**src/rtl/user_command_encoder.sv**
```systemverilog
// Host-side initiator for the serial memory-access protocol: serializes a read/write
// request onto a UART byte stream, then streams write payload or collects read payload.
module user_command_encoder #(
  parameter logic [23:0] TIMEOUT_CYCLES = 24'd12000000,
  parameter logic [15:0] WR_GAP         = 16'd256
) (
  input  logic        clk,
  input  logic        reset,
  input  logic        cmd_valid,
  output logic        cmd_ready,
  input  logic        cmd_write,
  input  logic [23:0] cmd_len,
  input  logic [31:0] cmd_addr,
  input  logic [7:0]  wr_data,
  input  logic        wr_valid,
  output logic        wr_ready,
  output logic [7:0]  rd_data,
  output logic        rd_strobe,
  output logic [7:0]  uart_txd,
  output logic        uart_txd_strobe,
  input  logic        uart_txd_ready,
  input  logic [7:0]  uart_rxd,
  input  logic        uart_rxd_strobe,
  output logic        busy,
  output logic        done,
  output logic        error
);

  typedef enum logic [3:0] {
    IDLE, HDR, OP, L2, L1, L0, A3, A2, A1, A0, WDATA, WGAP, WACK, RDATA
  } state_t;

  state_t      state_q, state_d;
  logic        write_q, write_d;
  logic [23:0] len_q, len_d;
  logic [31:0] addr_q, addr_d;
  logic [23:0] count_q, count_d;
  logic [15:0] gap_q, gap_d;
  logic [23:0] timeout_q, timeout_d;
  logic        tx_prev_q, tx_prev_d;
  logic        cmd_ready_q, cmd_ready_d;
  logic        busy_q, busy_d;
  logic        done_q, done_d;
  logic        error_q, error_d;
  logic [7:0]  rd_data_q, rd_data_d;
  logic        rd_strobe_q, rd_strobe_d;

  logic        can_tx;
  logic        tx_fire;
  logic [7:0]  tx_byte;
  logic        wr_take;
  logic [7:0]  hdr_byte;
  state_t      hdr_next;
  logic [23:0] timeout_inc;
  logic        timed_out;
  logic [16:0] gap_inc;
  logic        gap_end;

  // Transmit rule: UART ready and no strobe last cycle; reset silences the link at once.
  assign can_tx      = uart_txd_ready && !tx_prev_q && !reset;
  assign timeout_inc = timeout_q + 24'd1;
  assign timed_out   = timeout_inc >= TIMEOUT_CYCLES;
  assign gap_inc     = {1'b0, gap_q} + 17'd1;
  assign gap_end     = gap_inc >= {1'b0, WR_GAP};

  always_comb begin
    hdr_byte = 8'h00;
    hdr_next = IDLE;
    case (state_q)
      HDR: begin hdr_byte = 8'h21;                     hdr_next = OP; end
      OP:  begin hdr_byte = write_q ? 8'h57 : 8'h52;   hdr_next = L2; end
      L2:  begin hdr_byte = len_q[23:16];              hdr_next = L1; end
      L1:  begin hdr_byte = len_q[15:8];               hdr_next = L0; end
      L0:  begin hdr_byte = len_q[7:0];                hdr_next = A3; end
      A3:  begin hdr_byte = addr_q[31:24];             hdr_next = A2; end
      A2:  begin hdr_byte = addr_q[23:16];             hdr_next = A1; end
      A1:  begin hdr_byte = addr_q[15:8];              hdr_next = A0; end
      A0: begin
        hdr_byte = addr_q[7:0];
        if (write_q) hdr_next = (len_q == 24'd0) ? WACK : WDATA;
        else         hdr_next = (len_q == 24'd0) ? IDLE : RDATA;
      end
      default: begin hdr_byte = 8'h00; hdr_next = IDLE; end
    endcase
  end

  always_comb begin
    state_d     = state_q;
    write_d     = write_q;
    len_d       = len_q;
    addr_d      = addr_q;
    count_d     = count_q;
    gap_d       = gap_q;
    timeout_d   = timeout_q;
    rd_data_d   = rd_data_q;
    rd_strobe_d = 1'b0;
    done_d      = 1'b0;
    error_d     = 1'b0;
    tx_fire     = 1'b0;
    tx_byte     = 8'h00;
    wr_take     = 1'b0;

    case (state_q)
      IDLE: begin
        if (cmd_valid && cmd_ready_q) begin
          write_d = cmd_write;
          len_d   = cmd_len;
          addr_d  = cmd_addr;
          count_d = cmd_len;
          state_d = HDR;
        end
      end
      HDR, OP, L2, L1, L0, A3, A2, A1: begin
        if (can_tx) begin
          tx_fire = 1'b1;
          tx_byte = hdr_byte;
          state_d = hdr_next;
        end
      end
      A0: begin
        if (can_tx) begin
          tx_fire   = 1'b1;
          tx_byte   = hdr_byte;
          state_d   = hdr_next;
          timeout_d = 24'd0;
          done_d    = !write_q && (len_q == 24'd0);
        end
      end
      // Any byte from the far end while payload is still flowing means it gave up.
      WDATA: begin
        if (uart_rxd_strobe) begin
          error_d = 1'b1;
          state_d = IDLE;
        end else if (wr_valid && can_tx) begin
          tx_fire = 1'b1;
          tx_byte = wr_data;
          wr_take = 1'b1;
          count_d = count_q - 24'd1;
          gap_d   = 16'd0;
          state_d = WGAP;
        end
      end
      WGAP: begin
        if (uart_rxd_strobe) begin
          error_d = 1'b1;
          state_d = IDLE;
        end else if (gap_end) begin
          state_d   = (count_q == 24'd0) ? WACK : WDATA;
          timeout_d = 24'd0;
        end else begin
          gap_d = gap_inc[15:0];
        end
      end
      WACK: begin
        if (uart_rxd_strobe) begin
          done_d  = (uart_rxd == 8'h77);
          error_d = (uart_rxd != 8'h77);
          state_d = IDLE;
        end else if (timed_out) begin
          error_d = 1'b1;
          state_d = IDLE;
        end else begin
          timeout_d = timeout_inc;
        end
      end
      RDATA: begin
        if (uart_rxd_strobe) begin
          rd_data_d   = uart_rxd;
          rd_strobe_d = 1'b1;
          count_d     = count_q - 24'd1;
          timeout_d   = 24'd0;
          if (count_q == 24'd1) begin
            done_d  = 1'b1;
            state_d = IDLE;
          end
        end else if (timed_out) begin
          error_d = 1'b1;
          state_d = IDLE;
        end else begin
          timeout_d = timeout_inc;
        end
      end
      default: state_d = IDLE;
    endcase

    tx_prev_d   = tx_fire;
    cmd_ready_d = (state_d == IDLE);
    busy_d      = (state_d != IDLE);
  end

  always_ff @(posedge clk) begin
    if (reset) begin
      state_q     <= IDLE;
      write_q     <= 1'b0;
      len_q       <= 24'd0;
      addr_q      <= 32'd0;
      count_q     <= 24'd0;
      gap_q       <= 16'd0;
      timeout_q   <= 24'd0;
      tx_prev_q   <= 1'b0;
      cmd_ready_q <= 1'b0;
      busy_q      <= 1'b0;
      done_q      <= 1'b0;
      error_q     <= 1'b0;
      rd_data_q   <= 8'h00;
      rd_strobe_q <= 1'b0;
    end else begin
      state_q     <= state_d;
      write_q     <= write_d;
      len_q       <= len_d;
      addr_q      <= addr_d;
      count_q     <= count_d;
      gap_q       <= gap_d;
      timeout_q   <= timeout_d;
      tx_prev_q   <= tx_prev_d;
      cmd_ready_q <= cmd_ready_d;
      busy_q      <= busy_d;
      done_q      <= done_d;
      error_q     <= error_d;
      rd_data_q   <= rd_data_d;
      rd_strobe_q <= rd_strobe_d;
    end
  end

  assign cmd_ready       = cmd_ready_q;
  assign busy            = busy_q;
  assign done            = done_q;
  assign error           = error_q;
  assign rd_data         = rd_data_q;
  assign rd_strobe       = rd_strobe_q;
  assign uart_txd        = tx_byte;
  assign uart_txd_strobe = tx_fire;
  assign wr_ready        = wr_take;

endmodule

```
**config.mk**
```make
export PLATFORM = asap7
export DESIGN_NAME = user_command_encoder
export DESIGN_NICKNAME = d
export VERILOG_FILES = /design/src/rtl/user_command_encoder.sv
export SDC_FILE = /design/constraint.sdc
export NUM_CORES = 1
export LEC_CHECK = 0
export BUFFER_PORTS_ARGS = -buffer_cell BUFx2_ASAP7_75t_R
export CAP_MARGIN = 0
export CELL_PAD_IN_SITES_DETAIL_PLACEMENT = 0
export CELL_PAD_IN_SITES_GLOBAL_PLACEMENT = 1
export CORE_MARGIN = 1.5
export CORE_UTILIZATION = 47
export CORNER = TC
export DETAILED_ROUTE_END_ITERATION = 10
export MAX_ROUTING_LAYER = M5
export PLACE_DENSITY_LB_ADDON = 0.3
export REMOVE_ABC_BUFFERS = 1
export SLEW_MARGIN = 10
export SYNTH_ARGS = -nofsm -noshare
export SYNTH_HDL_FRONTEND = slang
export SYNTH_SLANG_ARGS = --single-unit
export TNS_END_PERCENT = 100
```
**constraint.sdc**
```tcl
# times in ps, capacitances in fF
create_clock -name clk -period 564 [get_ports clk]
set_input_delay 56.4 -clock clk [delete_from_list [all_inputs] [get_ports clk]]
set_output_delay 56.4 -clock clk [all_outputs]
set_load 2 [all_outputs]
```
**asap7_excerpts/config.mk**
```make
# Some lines of asap7/config.mk
# A value set with ?= is a default, which the design's own settings replace.
export DONT_USE_CELLS          = *x1p*_ASAP7* *xp*_ASAP7*
export DONT_USE_CELLS          += SDF* ICG*
export IO_PLACER_H             ?= M4
export IO_PLACER_V             ?= M5
export PLACE_DENSITY ?= 0.60
export MIN_ROUTING_LAYER       ?= M2
export MIN_CLK_ROUTING_LAYER   ?= M4
export MAX_ROUTING_LAYER       ?= M7
```
**asap7_excerpts/tech.lef**
```lef
# Some lines of asap7/lef/asap7_tech_1x_201209.lef
LAYER M1
  TYPE ROUTING ;
  DIRECTION VERTICAL ;
  PITCH 0.036 ;
  WIDTH 0.018 ;
END M1
LAYER M2
  TYPE ROUTING ;
  DIRECTION HORIZONTAL ;
  WIDTH 0.018 ;
  PITCH 0.045 0.036 ;
END M2
LAYER M3
  TYPE ROUTING ;
  DIRECTION VERTICAL ;
  PITCH 0.036 ;
  WIDTH 0.018 ;
END M3
LAYER M4
  TYPE ROUTING ;
  DIRECTION HORIZONTAL ;
  PITCH 0.048 ;
  WIDTH 0.024 ;
END M4
LAYER M5
  TYPE ROUTING ;
  DIRECTION VERTICAL ;
  PITCH 0.048 ;
  WIDTH 0.024 ;
END M5
LAYER M6
  TYPE ROUTING ;
  DIRECTION HORIZONTAL ;
  PITCH 0.064 ;
  WIDTH 0.032 ;
END M6
LAYER M7
  TYPE ROUTING ;
  DIRECTION VERTICAL ;
  PITCH 0.064 ;
  WIDTH 0.032 ;
  TYPE ROUTING ;
  DIRECTION VERTICAL ;
END M7
# Some lines of asap7/lef/asap7sc7p5t_28_R_1x_220121a.lef
SITE asap7sc7p5t
  CLASS CORE ;
  SIZE 0.054 BY 0.270 ;
END asap7sc7p5t
```
**asap7_excerpts/setRC.tcl**
```tcl
# Some lines of asap7/setRC.tcl
# Resistance in kohm and capacitance in fF, per um of wire. Final timing uses extracted values instead.
set_layer_rc -layer M2 -resistance 4.62311E-02 -capacitance 1.84542E-01
set_layer_rc -layer M3 -resistance 3.63251E-02 -capacitance 1.53955E-01
set_layer_rc -layer M4 -resistance 2.03083E-02 -capacitance 1.89434E-01
set_layer_rc -layer M5 -resistance 1.93005E-02 -capacitance 1.71593E-01
set_layer_rc -layer M6 -resistance 1.18619E-02 -capacitance 1.76146E-01
set_layer_rc -layer M7 -resistance 1.25311E-02 -capacitance 1.47030E-01
set_wire_rc -signal -resistance 3.23151E-02 -capacitance 1.73323E-01
set_wire_rc -clock -resistance 5.13971E-02 -capacitance 1.44549E-01
```
**asap7_excerpts/cells.lib**
```liberty
/* Excerpt of the cell library that the flow read, with its values unchanged. It holds, for a
   selection of cell families, the type with the most total area after synthesis of run 1. It also
   covers part of the worst setup path after synthesis of run 1. Delay tables are given for some
   arcs of that path. Further tables are examples, with their first few index points only. Units and
   nominal conditions, the same in each file, are given once. Other cells, attributes and tables are
   omitted. */
/* asap7/lib/NLDM/asap7sc7p5t_AO_RVT_TT_nldm_211120.lib.gz */
library (asap7sc7p5t_AO_RVT_TT_nldm_211120) {
  delay_model : table_lookup;
  capacitive_load_unit (1,ff);
  leakage_power_unit : "1pW";
  time_unit : "1ps";
  voltage_unit : "1V";
  nom_temperature : 25;
  nom_voltage : 0.7;
  operating_conditions (PVT_0P7V_25C) {
    process : 1;
    temperature : 25;
    voltage : 0.7;
  }
  cell (AO21x1_ASAP7_75t_R) {
    area : 0.08748;
    leakage_power () {
      value : 121.333;
    }
    pin (Y) {
      direction : output;
      function : "(A1 * A2) + (B)";
    }
    pin (A1) {
      direction : input;
      capacitance : 0.556025;
    }
    pin (A2) {
      direction : input;
      capacitance : 0.57002;
    }
    pin (B) {
      direction : input;
      capacitance : 0.570737;
    }
  }
}
/* asap7/lib/NLDM/asap7sc7p5t_INVBUF_RVT_TT_nldm_220122.lib.gz */
library (asap7sc7p5t_INVBUF_RVT_TT_nldm_211120) {
  lu_table_template (delay_template_7x7_x1) {
    variable_1 : input_net_transition;
    variable_2 : total_output_net_capacitance;
  }
  cell (BUFx6f_ASAP7_75t_R) {
    area : 0.1458;
    pin (Y) {
      direction : output;
      function : "A";
      timing () {
        related_pin : "A";
        timing_sense : positive_unate;
        timing_type : combinational;
        cell_rise (delay_template_7x7_x1) {
          index_1 ("5, 10, 20, 40, 80, 160, 320");
          index_2 ("2.88, 5.76, 11.52, 23.04, 46.08, 92.16, 184.32");
          values ( \
            "14.6889, 17.1104, 21.3629, 29.3102, 44.8283, 75.684, 137.297", \
            "16.4199, 18.8364, 23.095, 31.0416, 46.5694, 77.4367, 139.047", \
            "19.7255, 22.1322, 26.3731, 34.3126, 49.7557, 80.5637, 142.182", \
            "24.7103, 27.1907, 31.4782, 39.4574, 54.9336, 85.8037, 147.427", \
            "31.5073, 34.1041, 38.4662, 46.4557, 61.9693, 92.7839, 154.335", \
            "40.4254, 43.3018, 47.886, 55.9021, 71.342, 102.21, 164.215", \
            "51.7087, 55.0676, 60.1395, 68.4044, 83.7605, 114.497, 176.085" \
          );
        }
      }
    }
    pin (A) {
      direction : input;
      capacitance : 1.20287;
    }
  }
}
/* asap7/lib/NLDM/asap7sc7p5t_OA_RVT_TT_nldm_211120.lib.gz */
library (asap7sc7p5t_OA_RVT_TT_nldm_211120) {
  power_lut_template (power_template_7x7_x1) {
    variable_1 : input_transition_time;
    variable_2 : total_output_net_capacitance;
  }
  cell (OA211x2_ASAP7_75t_R) {
    area : 0.11664;
    leakage_power () {
      value : 158.446;
    }
    pin (Y) {
      direction : output;
      function : "(A1 * B * C) + (A2 * B * C)";
      internal_power () {
        related_pin : "C";
        when : "(!A1 * A2 * B)";
        rise_power (power_template_7x7_x1) {
          index_1 ("5, 10");
          index_2 ("1.44, 2.88, 5.76");
          values ( \
            "0.182451, 0.188444, 0.196101", \
            "0.18054, 0.186668, 0.194851" \
          );
        }
      }
    }
    pin (A1) {
      direction : input;
      capacitance : 0.488092;
    }
    pin (A2) {
      direction : input;
      capacitance : 0.516908;
    }
    pin (B) {
      direction : input;
      capacitance : 0.393812;
    }
    pin (C) {
      direction : input;
      capacitance : 0.404454;
    }
  }
}
/* asap7/lib/NLDM/asap7sc7p5t_SEQ_RVT_TT_nldm_220123.lib */
library (asap7sc7p5t_SEQ_RVT_TT_nldm_220123) {
  lu_table_template (delay_template_7x7) {
    variable_1 : input_net_transition;
    variable_2 : total_output_net_capacitance;
  }
  power_lut_template (passive_power_template_7x1) {
    variable_1 : input_transition_time;
  }
  cell (DFFHQNx1_ASAP7_75t_R) {
    area : 0.2916;
    leakage_power () {
      value : 229.737;
    }
    pin (QN) {
      direction : output;
      function : "IQN";
      timing () {
        related_pin : "CLK";
        timing_sense : non_unate;
        timing_type : rising_edge;
        cell_fall (delay_template_7x7) {
          index_1 ("5, 10, 20, 40, 80, 160, 320");
          index_2 ("0.72, 1.44, 2.88, 5.76, 11.52, 23.04, 46.08");
          values ( \
            "45.3965, 50.6291, 58.9449, 71.3712, 92.0028, 130.155, 205.035", \
            "47.1353, 52.3665, 60.6831, 73.1098, 93.7363, 131.906, 206.78", \
            "50.4067, 55.6394, 63.9543, 76.3841, 97.0178, 135.181, 210.049", \
            "56.0443, 61.2689, 69.5821, 82.014, 102.663, 140.816, 215.688", \
            "63.7522, 69.0054, 77.3232, 89.7627, 110.403, 148.556, 223.446", \
            "74.2208, 79.4393, 87.7537, 100.194, 120.85, 159.017, 233.905", \
            "88.24, 93.4425, 101.744, 114.199, 134.848, 173.039, 247.907" \
          );
        }
      }
    }
    pin (CLK) {
      direction : input;
      capacitance : 0.474736;
      internal_power () {
        when : "(!D * !QN)";
        fall_power (passive_power_template_7x1) {
          index_1 ("5, 10");
          values ( \
            "0.573837, 0.570405" \
          );
        }
      }
    }
    pin (D) {
      direction : input;
      capacitance : 0.558822;
    }
    ff (IQN,IQNN) {
      clocked_on : "CLK";
      next_state : "!D";
    }
  }
}
/* asap7/lib/NLDM/asap7sc7p5t_SIMPLE_RVT_TT_nldm_211120.lib.gz */
library (asap7sc7p5t_SIMPLE_RVT_TT_nldm_211120) {
  lu_table_template (delay_template_7x7_x1) {
    variable_1 : input_net_transition;
    variable_2 : total_output_net_capacitance;
  }
  cell (NAND2x1_ASAP7_75t_R) {
    area : 0.08748;
    leakage_power () {
      value : 91.2355;
    }
    pin (Y) {
      direction : output;
      function : "(!A) + (!B)";
    }
    pin (A) {
      direction : input;
      capacitance : 0.990183;
    }
    pin (B) {
      direction : input;
      capacitance : 0.990331;
    }
  }
  cell (OR4x1_ASAP7_75t_R) {
    area : 0.10206;
    pin (Y) {
      direction : output;
      function : "(A) + (B) + (C) + (D)";
      timing () {
        related_pin : "A";
        timing_sense : positive_unate;
        timing_type : combinational;
        cell_fall (delay_template_7x7_x1) {
          index_1 ("5, 10, 20, 40, 80, 160, 320");
          index_2 ("0.72, 1.44, 2.88, 5.76, 11.52, 23.04, 46.08");
          values ( \
            "31.7586, 35.8419, 42.4204, 53.4668, 73.1916, 110.874, 185.607", \
            "32.5444, 36.6141, 43.2247, 54.2586, 73.9771, 111.687, 186.401", \
            "34.8746, 38.9533, 45.5377, 56.5837, 76.3293, 114.017, 188.751", \
            "40.6072, 44.657, 51.1899, 62.2446, 81.9758, 119.677, 194.4", \
            "49.3428, 53.5045, 60.4767, 71.8602, 91.7959, 129.553, 204.302", \
            "62.3564, 66.7744, 73.6248, 84.9738, 105.066, 143.264, 217.928", \
            "81.5583, 86.2878, 93.4991, 105.023, 125.225, 163.369, 238.772" \
          );
        }
      }
    }
    pin (A) {
      direction : input;
      capacitance : 0.596175;
    }
    pin (B) {
      direction : input;
      capacitance : 0.551855;
    }
    pin (C) {
      direction : input;
      capacitance : 0.547777;
    }
    pin (D) {
      direction : input;
      capacitance : 0.567232;
    }
  }
}
```
Cells and area after synthesis of run 1, for the excerpt's cell types:

Cells by type
* DFFHQNx1: count 139, total area 40.532 µm²
* OA211x2: count 77, total area 8.981 µm²
* NAND2x1: count 90, total area 7.873 µm²
* AO21x1: count 54, total area 4.724 µm²
* OR4x1: count 16, total area 1.633 µm²
* BUFx6f: count 2, total area 0.292 µm²
* types not in the excerpt (32): count 475, total area 45.883 µm²
* all cells: count 853, total area 109.919 µm²

Cell delays on the worst setup path before layout of run 1:

Ideal clock, no wire load.

* kind: register -> register
* clock arrival at the launching flip-flop: 0.0 ps

Arc by arc
* DFFHQNx1: arc CLK->QN, transitions rise->fall, slew at the input 0.0 ps, fanout 4, load capacitance 2.70 fF, cell delay 56.2 ps, output arrival 56.2 ps
* OR4x1: arc B->Y, transitions fall->fall, slew at the input 33.7 ps, fanout 1, load capacitance 0.63 fF, cell delay 40.2 ps, output arrival 96.4 ps
* BUFx3: arc A->Y, transitions fall->fall, slew at the input 13.6 ps, fanout 8, load capacitance 5.50 fF, cell delay 25.3 ps, output arrival 121.7 ps
* OR4x1: arc A->Y, transitions fall->fall, slew at the input 16.9 ps, fanout 2, load capacitance 1.76 fF, cell delay 39.7 ps, output arrival 161.3 ps
* BUFx6f: arc A->Y, transitions fall->fall, slew at the input 21.3 ps, fanout 10, load capacitance 8.68 fF, cell delay 25.8 ps, output arrival 187.1 ps
* OR3x1: arc A->Y, transitions fall->fall, slew at the input 14.7 ps, fanout 4, load capacitance 3.14 fF, cell delay 38.6 ps, output arrival 225.7 ps
* OAI21x1: arc A1->Y, transitions fall->rise, slew at the input 27.8 ps, fanout 1, load capacitance 0.89 fF, cell delay 17.6 ps, output arrival 243.3 ps
* AO211x2: arc A1->Y, transitions rise->rise, slew at the input 20.2 ps, fanout 8, load capacitance 6.31 fF, cell delay 43.3 ps, output arrival 286.5 ps
* BUFx6f: arc A->Y, transitions rise->rise, slew at the input 33.7 ps, fanout 10, load capacitance 6.30 fF, cell delay 26.0 ps, output arrival 312.5 ps
* AND3x1: arc B->Y, transitions rise->rise, slew at the input 14.2 ps, fanout 2, load capacitance 1.51 fF, cell delay 29.1 ps, output arrival 341.6 ps
* AO21x1: arc A2->Y, transitions rise->rise, slew at the input 19.5 ps, fanout 1, load capacitance 0.39 fF, cell delay 19.6 ps, output arrival 361.2 ps
* OA211x2: arc B->Y, transitions rise->rise, slew at the input 8.5 ps, fanout 1, load capacitance 0.56 fF, cell delay 25.2 ps, output arrival 386.5 ps

* arrival: 386.5 ps
* data required time: 543.8 ps
* slack: 157.4 ps

==> out/summary.md, run 1 <==
Counting the fill cells in the layout gives 1197. The flow ran to the end, and the final reports show no timing, DRC or antenna violations. The worst min-delay path class was input pin to flop.

The dominant synthesized flop cell was DFFHQNx1. Summed over all nets, wire length on M3 after detailed routing comes to 1.074 mm. After detailed routing, the number of vias per cell comes to 7.519. The tool flagged a number of max-cap violations equal to 0.

The initial utilization of the core area, before any placement, comes to 47.74%. Subtracting the final worst setup slack from the clock period gives 510.5 ps. After detailed placement, the total cell area comes to 117.1 um^2. Startpoint of the most critical register-to-register path: timeout_q[1]. The buffers plus inverters on the worst setup path was 4. TritonCTS created 17 clock buffers. Summing every instance area after synthesis gives 109.9 um^2. The number of library cell types mapped by synthesis was 38. The run gives 28.65% as the worst-case headroom to the max-slew limit. Routability-driven placement finished with a final weighted congestion of 0.5979.

In this run the core area contains 56 standard-cell rows. The clock net in this run drives a total of 139 sinks. IR analysis of the VDD net gives a maximum drop of 2.073 mV.

The cell area after layout was 126.2 um^2; the aggregate routed wire length was 2.441 mm. Sorting the synthesized cells by how often they occur yields DFFHQNx1, NAND2x1, OA211x2. Once layout is complete, the utilization of the core stands at 54.83%. After synthesis, the share of flip-flops with an asynchronous set or reset is 0%.

The maximum single-stage delay on the critical path works out to 50 ps. Of all nets on the critical path, the largest fanout is 18. The wire length of the first global-routing pass was 3.751 mm. The slowest stage of the critical path belongs to the cell OR3x1. CTS placed an instance of BUFx4 at the clock tree root. For the aggregate negative setup slack, the log shows 0 ps. For the worst setup path, the data required time is 508 ps. Largest family of logic cells by synthesized area: simple AND/OR/NAND/NOR gates.

The number of vias after detailed routing was 8166; the area of the multi-input gates was 61.86 um^2. The HPWL after detailed placement is 1.725 mm. In the finished design, the share of the clock period the worst path needs comes to 90.51%. The total leakage power came out at 0.1181 uW. The synthesized netlist devotes 25.92% of its cell area to compound gates. The top cell type's share of synthesized area was 36.87%. The biggest area contributor in the post-synthesis netlist is DFFHQNx1. Counting every instance in the synthesized netlist gives 853.

The run gives 2.218% as the M4 layer usage reported by global route. The area of all sequential standard cells was 40.53 um^2. The H-tree was split into 4 levels. The synthesized netlist devotes 0% of its cell area to adder and majority cells. The synthesized-area fraction occupied by xor and xnor cells came out at 3.237%. The routed wire length on M4 came out at 191 um. Setup repair after global routing left no endpoint under its margin.

Setup violations remaining at the end of the flow were counted as 0. The area growth from synthesis to layout is 14.84%. The wire length on M2 is 1.116 mm, and the maximum number of pins on one net before global-route repair is 111. In this run the tool buffered the top-level ports with 101 buffer cells. The detailed router finished its first iteration with 265 violations. The number of setup buffers added after CTS is 0. Measured along the x axis, the die boundary spans 18.29 um. The height of the die is 18.29 um, and the maximum clock path buffer count is 2. For the worst-skew pair, the clock arrives at the later sink with an insertion delay of 88 ps.

TritonCTS built the clock tree. After synthesis the netlist holds a flip-flop and latch count of 139. The overall global routing resource usage was 11.08%; the synthesized area divided by synthesized cell count was 0.1289 um^2. Walking the worst path, the cells encountered are BUFx3 > INVx1 > NAND2x1 > OR3x1 > OA222x2 > INVx1 > OR3x1 > AO22x1 > BUFx2. The repair_antennas step left the layout with diodes totalling 0.

In the global route stage, M3 resource usage came out at 14.42%. Critical path startpoint category: a flop. The via count of the first global-routing pass is 7134, and the slew of the pin with the lowest slew margin is 228.3 ps. In the global route stage, M2 resource usage came out at 22.83%. The peak-usage layer in the global routing report is M2. By startpoint and endpoint, the worst setup path is classified as flop to primary output.

The residual antenna-violating net count after detailed routing is 0, and the aggregate global routing overflow is 0. The highest attainable clock frequency was 1959 MHz. Among all cell types in the netlist, the one instantiated most often is DFFHQNx1. After the last flow step, the layout net total stands at 1040. After synthesis, flip-flops and latches occupy 36.87% of the total area.

The run gives 1 as the synthesis warning total. On the final layout, the worst clock skew is 9.524 ps. The cell family contributing the most delay on the critical path is simple AND/OR/NAND/NOR gates. By area the synthesized netlist is led by DFFHQNx1, OA211x2, NAND2x1, AO21x1, AND2x2.

In the final layout, the share of cells above drive strength 1 is 39.84%. In this run the power density over the cells is 6287 nW/um^2. In this run the most critical hold path is launched from cmd_len[17]. In the routed design, unresolved DRC markers number 0. The kind of capture point of the worst setup path is a primary output.

The run gives 0 as the count of pins over their slew limit. 102 I/O pins were placed. The clock edge transition at the registers on the reported setup and hold paths came out at 16 ps. The most critical setup path has its startpoint at state_q[2]. Dividing the detail-routed wire length by the instance count gives 2.248 um. The first TritonRoute pass finished after 4 iterations. The logs give 230.2 um^2 for the area of the placeable core and 0 for the count of final hold-check violations. For flop-to-flop paths, the worst setup slack is 103 ps. The post-synthesis simple-gate area fraction is 27.13%. For the full die area, the log shows 334.6 um^2. Data arrival time of the critical path: 454 ps.
report_power, final:
group / internal [uW] / leakage [uW] / total (uW) / switching (uW)
Combinational: 62.7 / 0.0784 / 123 / 60.3
Clock: 199 / 0.00896 / 333 / 135
Sequential: 320 / 0.0308 / 337 / 17.1
metal layers:
| layer | part of all wire, % | up-vias |
|---|---|---|
| M3 | 44 | 404 |
| M2 | 46 | 4441 |
| M6 | 0 | 0 |
| M4 | 7.8 | 53 |
| M1 | - | 3268 |
| M5 | 2.4 | 0 |
| M7 | 0 | - |
layout make-up:
type,count,share of cell area [%]
multi-input combinational,585,49.01
sequential,139,32.11
inverter,71,2.472
clock buffer,22,3.962
timing repair buffer,147,8.697
tap,112,2.587
clock inverter,10,1.167
cells by family after synthesis:
family,Yosys count
AO/OA/AOI/OAI,241
XOR/XNOR,22
buffers and inverters,129
flip-flops,139
AND/OR/NAND/NOR,322
registers in the layout, summed over array words and instances, names as in the netlist, 4 cells and up:
signal	cells
count_q	24
timeout_q	24
state_q	4
rd_data	8
addr_q	32
gap_q	16
len_q	24
through the flow:
stage | std cells | power, uW | worst slack [ps] | hold slack (ps)
CTS | 1052 | 791.2 | 59.42 | 0.2955
detailed placement | 1018 | 464.1 | 110.0 | 57.36
finish | 1086 | 793.7 | 53.53 | 3.211
global route | 1086 | 810.8 | 31.15 | 0.05777
global placement | 1018 | 464.1 | 114.0 | 57.69
floorplan | 795 | 443.1 | -281.7 | 51.11
placed cells by master, fill, tap and decap left out, types with 32 or more instances in the layout:
master / netlist / final
AND2x2: 52 / 52
AND3x1: 32 / 32
AO21x1: 54 / 54
BUFx2: 53 / 137
DFFHQNx1: 139 / 139
INVx1: 71 / 70
NAND2x1: 90 / 90
NOR2x1: 39 / 39
OA211x2: 77 / 77
OR3x1: 36 / 36
final timing paths:
kind / to / depth (start not counted)
setup / recovery: uart_txd[7] / 9
hold / removal: len_q[17] / 2
setup reg to reg: timeout_q[21] / 8
hold reg to reg: gap_q[11] / 1
worst reg2reg max path, stage delays in order (launching register included):
cell      delay [ps]
DFFHQNx1          63
OR4x1             64
OR4x1             82
OR3x1             58
OAI21x1           20
AO211x2           59
AND5x1            51
XNOR2x2           36
AND2x2            19
repair_timing:
| item | in CTS | in global routing |
|---|---|---|
| resized for setup | 0 | 0 |
| endpoints found under the setup margin | 0 | 0 |
| hold buffers | 2 | 34 |
| hold endpoints to repair | 2 | 34 |
Power figures use the tool's default switching activity.
==> inputs of run 2 (changes only) <==
--- a/config.mk
+++ b/config.mk
@@ -7,10 +7,7 @@
 export LEC_CHECK = 0
 export BUFFER_PORTS_ARGS = -buffer_cell BUFx2_ASAP7_75t_R
 export CAP_MARGIN = 0
-export CELL_PAD_IN_SITES_DETAIL_PLACEMENT = 0
-export CELL_PAD_IN_SITES_GLOBAL_PLACEMENT = 1
-export CORE_MARGIN = 1.5
-export CORE_UTILIZATION = 47
+export CORE_UTILIZATION = 53
 export CORNER = TC
 export DETAILED_ROUTE_END_ITERATION = 10
 export MAX_ROUTING_LAYER = M5
==> run 2 against run 1 <==
Compared with the run above:
- final cell count shrank 1.6%
- largest cell class unchanged
- power down 4.1%
- worst hold slack gained 1.3 ps
- highest routed layer unchanged
==> out/summary.md, run 2 (synthesis gave the netlist of run 1 again) <==
The logs give 0 for the count of final hold-check violations and 8274 for the number of vias after detailed routing. 102 I/O pins were placed. After clock tree synthesis, the clock-pin slew on the worst setup and hold paths is 16 ps. The number of inserted filler cells in the final layout is 1092, and the total power of the final layout is 761.2 uW.

For the pre-CTS setup slack, the log shows 108.4 ps. The worst hold path belongs to the class input pin to flop. The slowest cell on the critical path is DFFHQNx1. The final period demand of the worst path was 525.6 ps; the worst-path maximum fanout was 19. The count of pins over their slew limit is 0. The highest attainable clock frequency is 1903 MHz. The worst-case vdd ir drop is 2.533 mV, and the aggregate routed wire length is 2.310 mm. The worst setup path is of the flop to primary output kind. Summed over all failing endpoints, the final setup total negative slack is 0 ps.

In this run the post-CTS setup repair buffer count came out at 0. The sink count of the clock tree came out at 139. The first global-routing pass estimated 3.634 mm of wire.

The number of clock buffers added by TritonCTS is 17. On the worst path, the slowest cell contributes a delay of 116 ps. Setup repair after global routing left no endpoint under its margin.

The width of the chip is 16.40 um. The number of maximum-capacitance constraint violations came out at 0. The critical path goes through INVx1 > AND2x2 > NAND2x1 > OA222x2 > INVx1 > OR3x1 > AO22x1 > BUFx2.

Leaving out fill and tap cells, the most frequent cells in the layout are DFFHQNx1, BUFx2, NAND2x1. The average detailed-routed wire length per instance came out at 2.161 um. Setup violations remaining at the end of the flow were counted as 0.

The core region is 205.5 um^2. The kind of cell with the highest combined delay along the critical path is flip-flops. STA classifies the critical path startpoint as a flop. For this run, design rule violations remaining after detail routing come to 0. In this run, the number of DRC markers left after iteration 0 of detailed routing was 239. Of the cells placed in the final design, the portion with a size suffix greater than 1 is 39.15%. The buffers plus inverters on the worst setup path is 3, and the maximum clock skew at final layout is 6.079 ps. The via count of the first global-routing pass is 7363. The run finished with clean final reports.

From synthesis to final layout, the design area changed by 13.37%. The register with the most flip-flops in the layout has 32 of them. The kind of capture point of the worst setup path is a primary output.

Across all hold checks on the routed design, the worst slack comes to 4.505 ps. The die covers 269.0 um^2. The slew of the pin with the lowest slew margin is 277.9 ps. The residual antenna-violating net count after detailed routing is 0, and the first-pass detailed-route iteration total is 4. The repair_antennas step left the layout with diodes totalling 0. The floorplan has 53 rows. The aggregate global routing overflow is 0. The HPWL after detailed placement is 1.617 mm. The ratio of routed vias to standard cells was 7.740. More flip-flops sit in one register than any other, and that register is addr_q. The final-stage net count was 1029. For the worst setup path, the data arrival time is 469 ps. In this run the static leakage power is 0.1161 uW.

Dividing the final minimum period by the clock period gives 93.19%. Measured against its own limit, the worst slew margin works out to 13.17%. Entering global routing, the biggest net connects 111 pins. The effective utilization at floorplan was 53.48%. Among the stages of the critical path, the cell type that occurs most often is INVx1. Clock latency at the later pin of the worst-skew pair: 85 ps.

The library cell used most frequently in the layout, excluding fill and tap cells, is DFFHQNx1. The cell area after layout is 124.6 um^2. After layout, the worst setup slack is 38.40 ps.

Height of the die: 16.40 um. Library cell used as clock root buffer: BUFx4. Power density over cell area: 6108 nW/um^2. After detailed placement, the total cell area comes to 116.9 um^2. TritonCTS built the clock tree.

The global placer's final weighted congestion came out at 0.6287. The number of buffer cells added on primary ports is 101. Data on the critical path is required at its endpoint by 508 ps. The H-tree generated during clock tree synthesis spans 4 levels. Global routing used 13.54% of the available tracks across all layers. The tools report the maximum clock path buffer count as 2.
-- run 2: changes by cell type in the layout (fill, tap and decap cells not counted), sizes merged --
| cell | before | now |
|---|---|---|
| INV | 79 | 80 |
| BUF | 169 | 157 |
-- run 2: final cells by class --
cell class | instances | area, um^2 | share of cell area, %
Inverter | 71 | 3.120 | 2.504
Clock inverter | 11 | 1.604 | 1.287
Sequential cell | 139 | 40.53 | 32.53
Timing Repair Buffer | 136 | 10.16 | 8.155
Clock buffer | 21 | 4.243 | 3.405
Tap cell | 106 | 3.091 | 2.480
Multi-Input combinational cell | 585 | 61.86 | 49.64
-- run 2: timing repair --
| action | in CTS | in global routing |
|---|---|---|
| resized for setup | 0 | 0 |
| endpoints found under the hold margin | 0 | 26 |
| hold buffers | 0 | 26 |
-- run 2: stage by stage --
step	util, %	instances
3_3_place_gp	56.86	1011
6_report	60.63	1069
3_5_place_dp	56.86	1011
5_1_grt	60.63	1069
2_1_floorplan	-	795
4_1_cts	59.70	1043
-- run 2: path summary, 6_finish.rpt --
check	endpoint	cells after the start	slack [ps]	startpoint
worst max register to register	timeout_q[21]	8	99	timeout_q[1]
worst min-delay path	addr_q[21]	2	5	cmd_addr[21]
worst max-delay path	uart_txd[3]	8	38	state_q[3]
worst min register to register	gap_q[11]	1	58	gap_q[11]
-- run 2: where the power goes --
part	switching, uW	total [uW]	internal, uW
Combinational	60.2	123	62.4
Clock	134	302	168
Sequential	16.7	337	320
-- run 2: per-layer routing --
metal  GRT usage (%)  vias up  wire length, um
M3             18.50      502             1036
M6                 -        0                0
M5             2.635        0               65
M7                 -        -                0
M4             2.761       72              222
M2             27.30     4454              985
M1                 -     3246                -
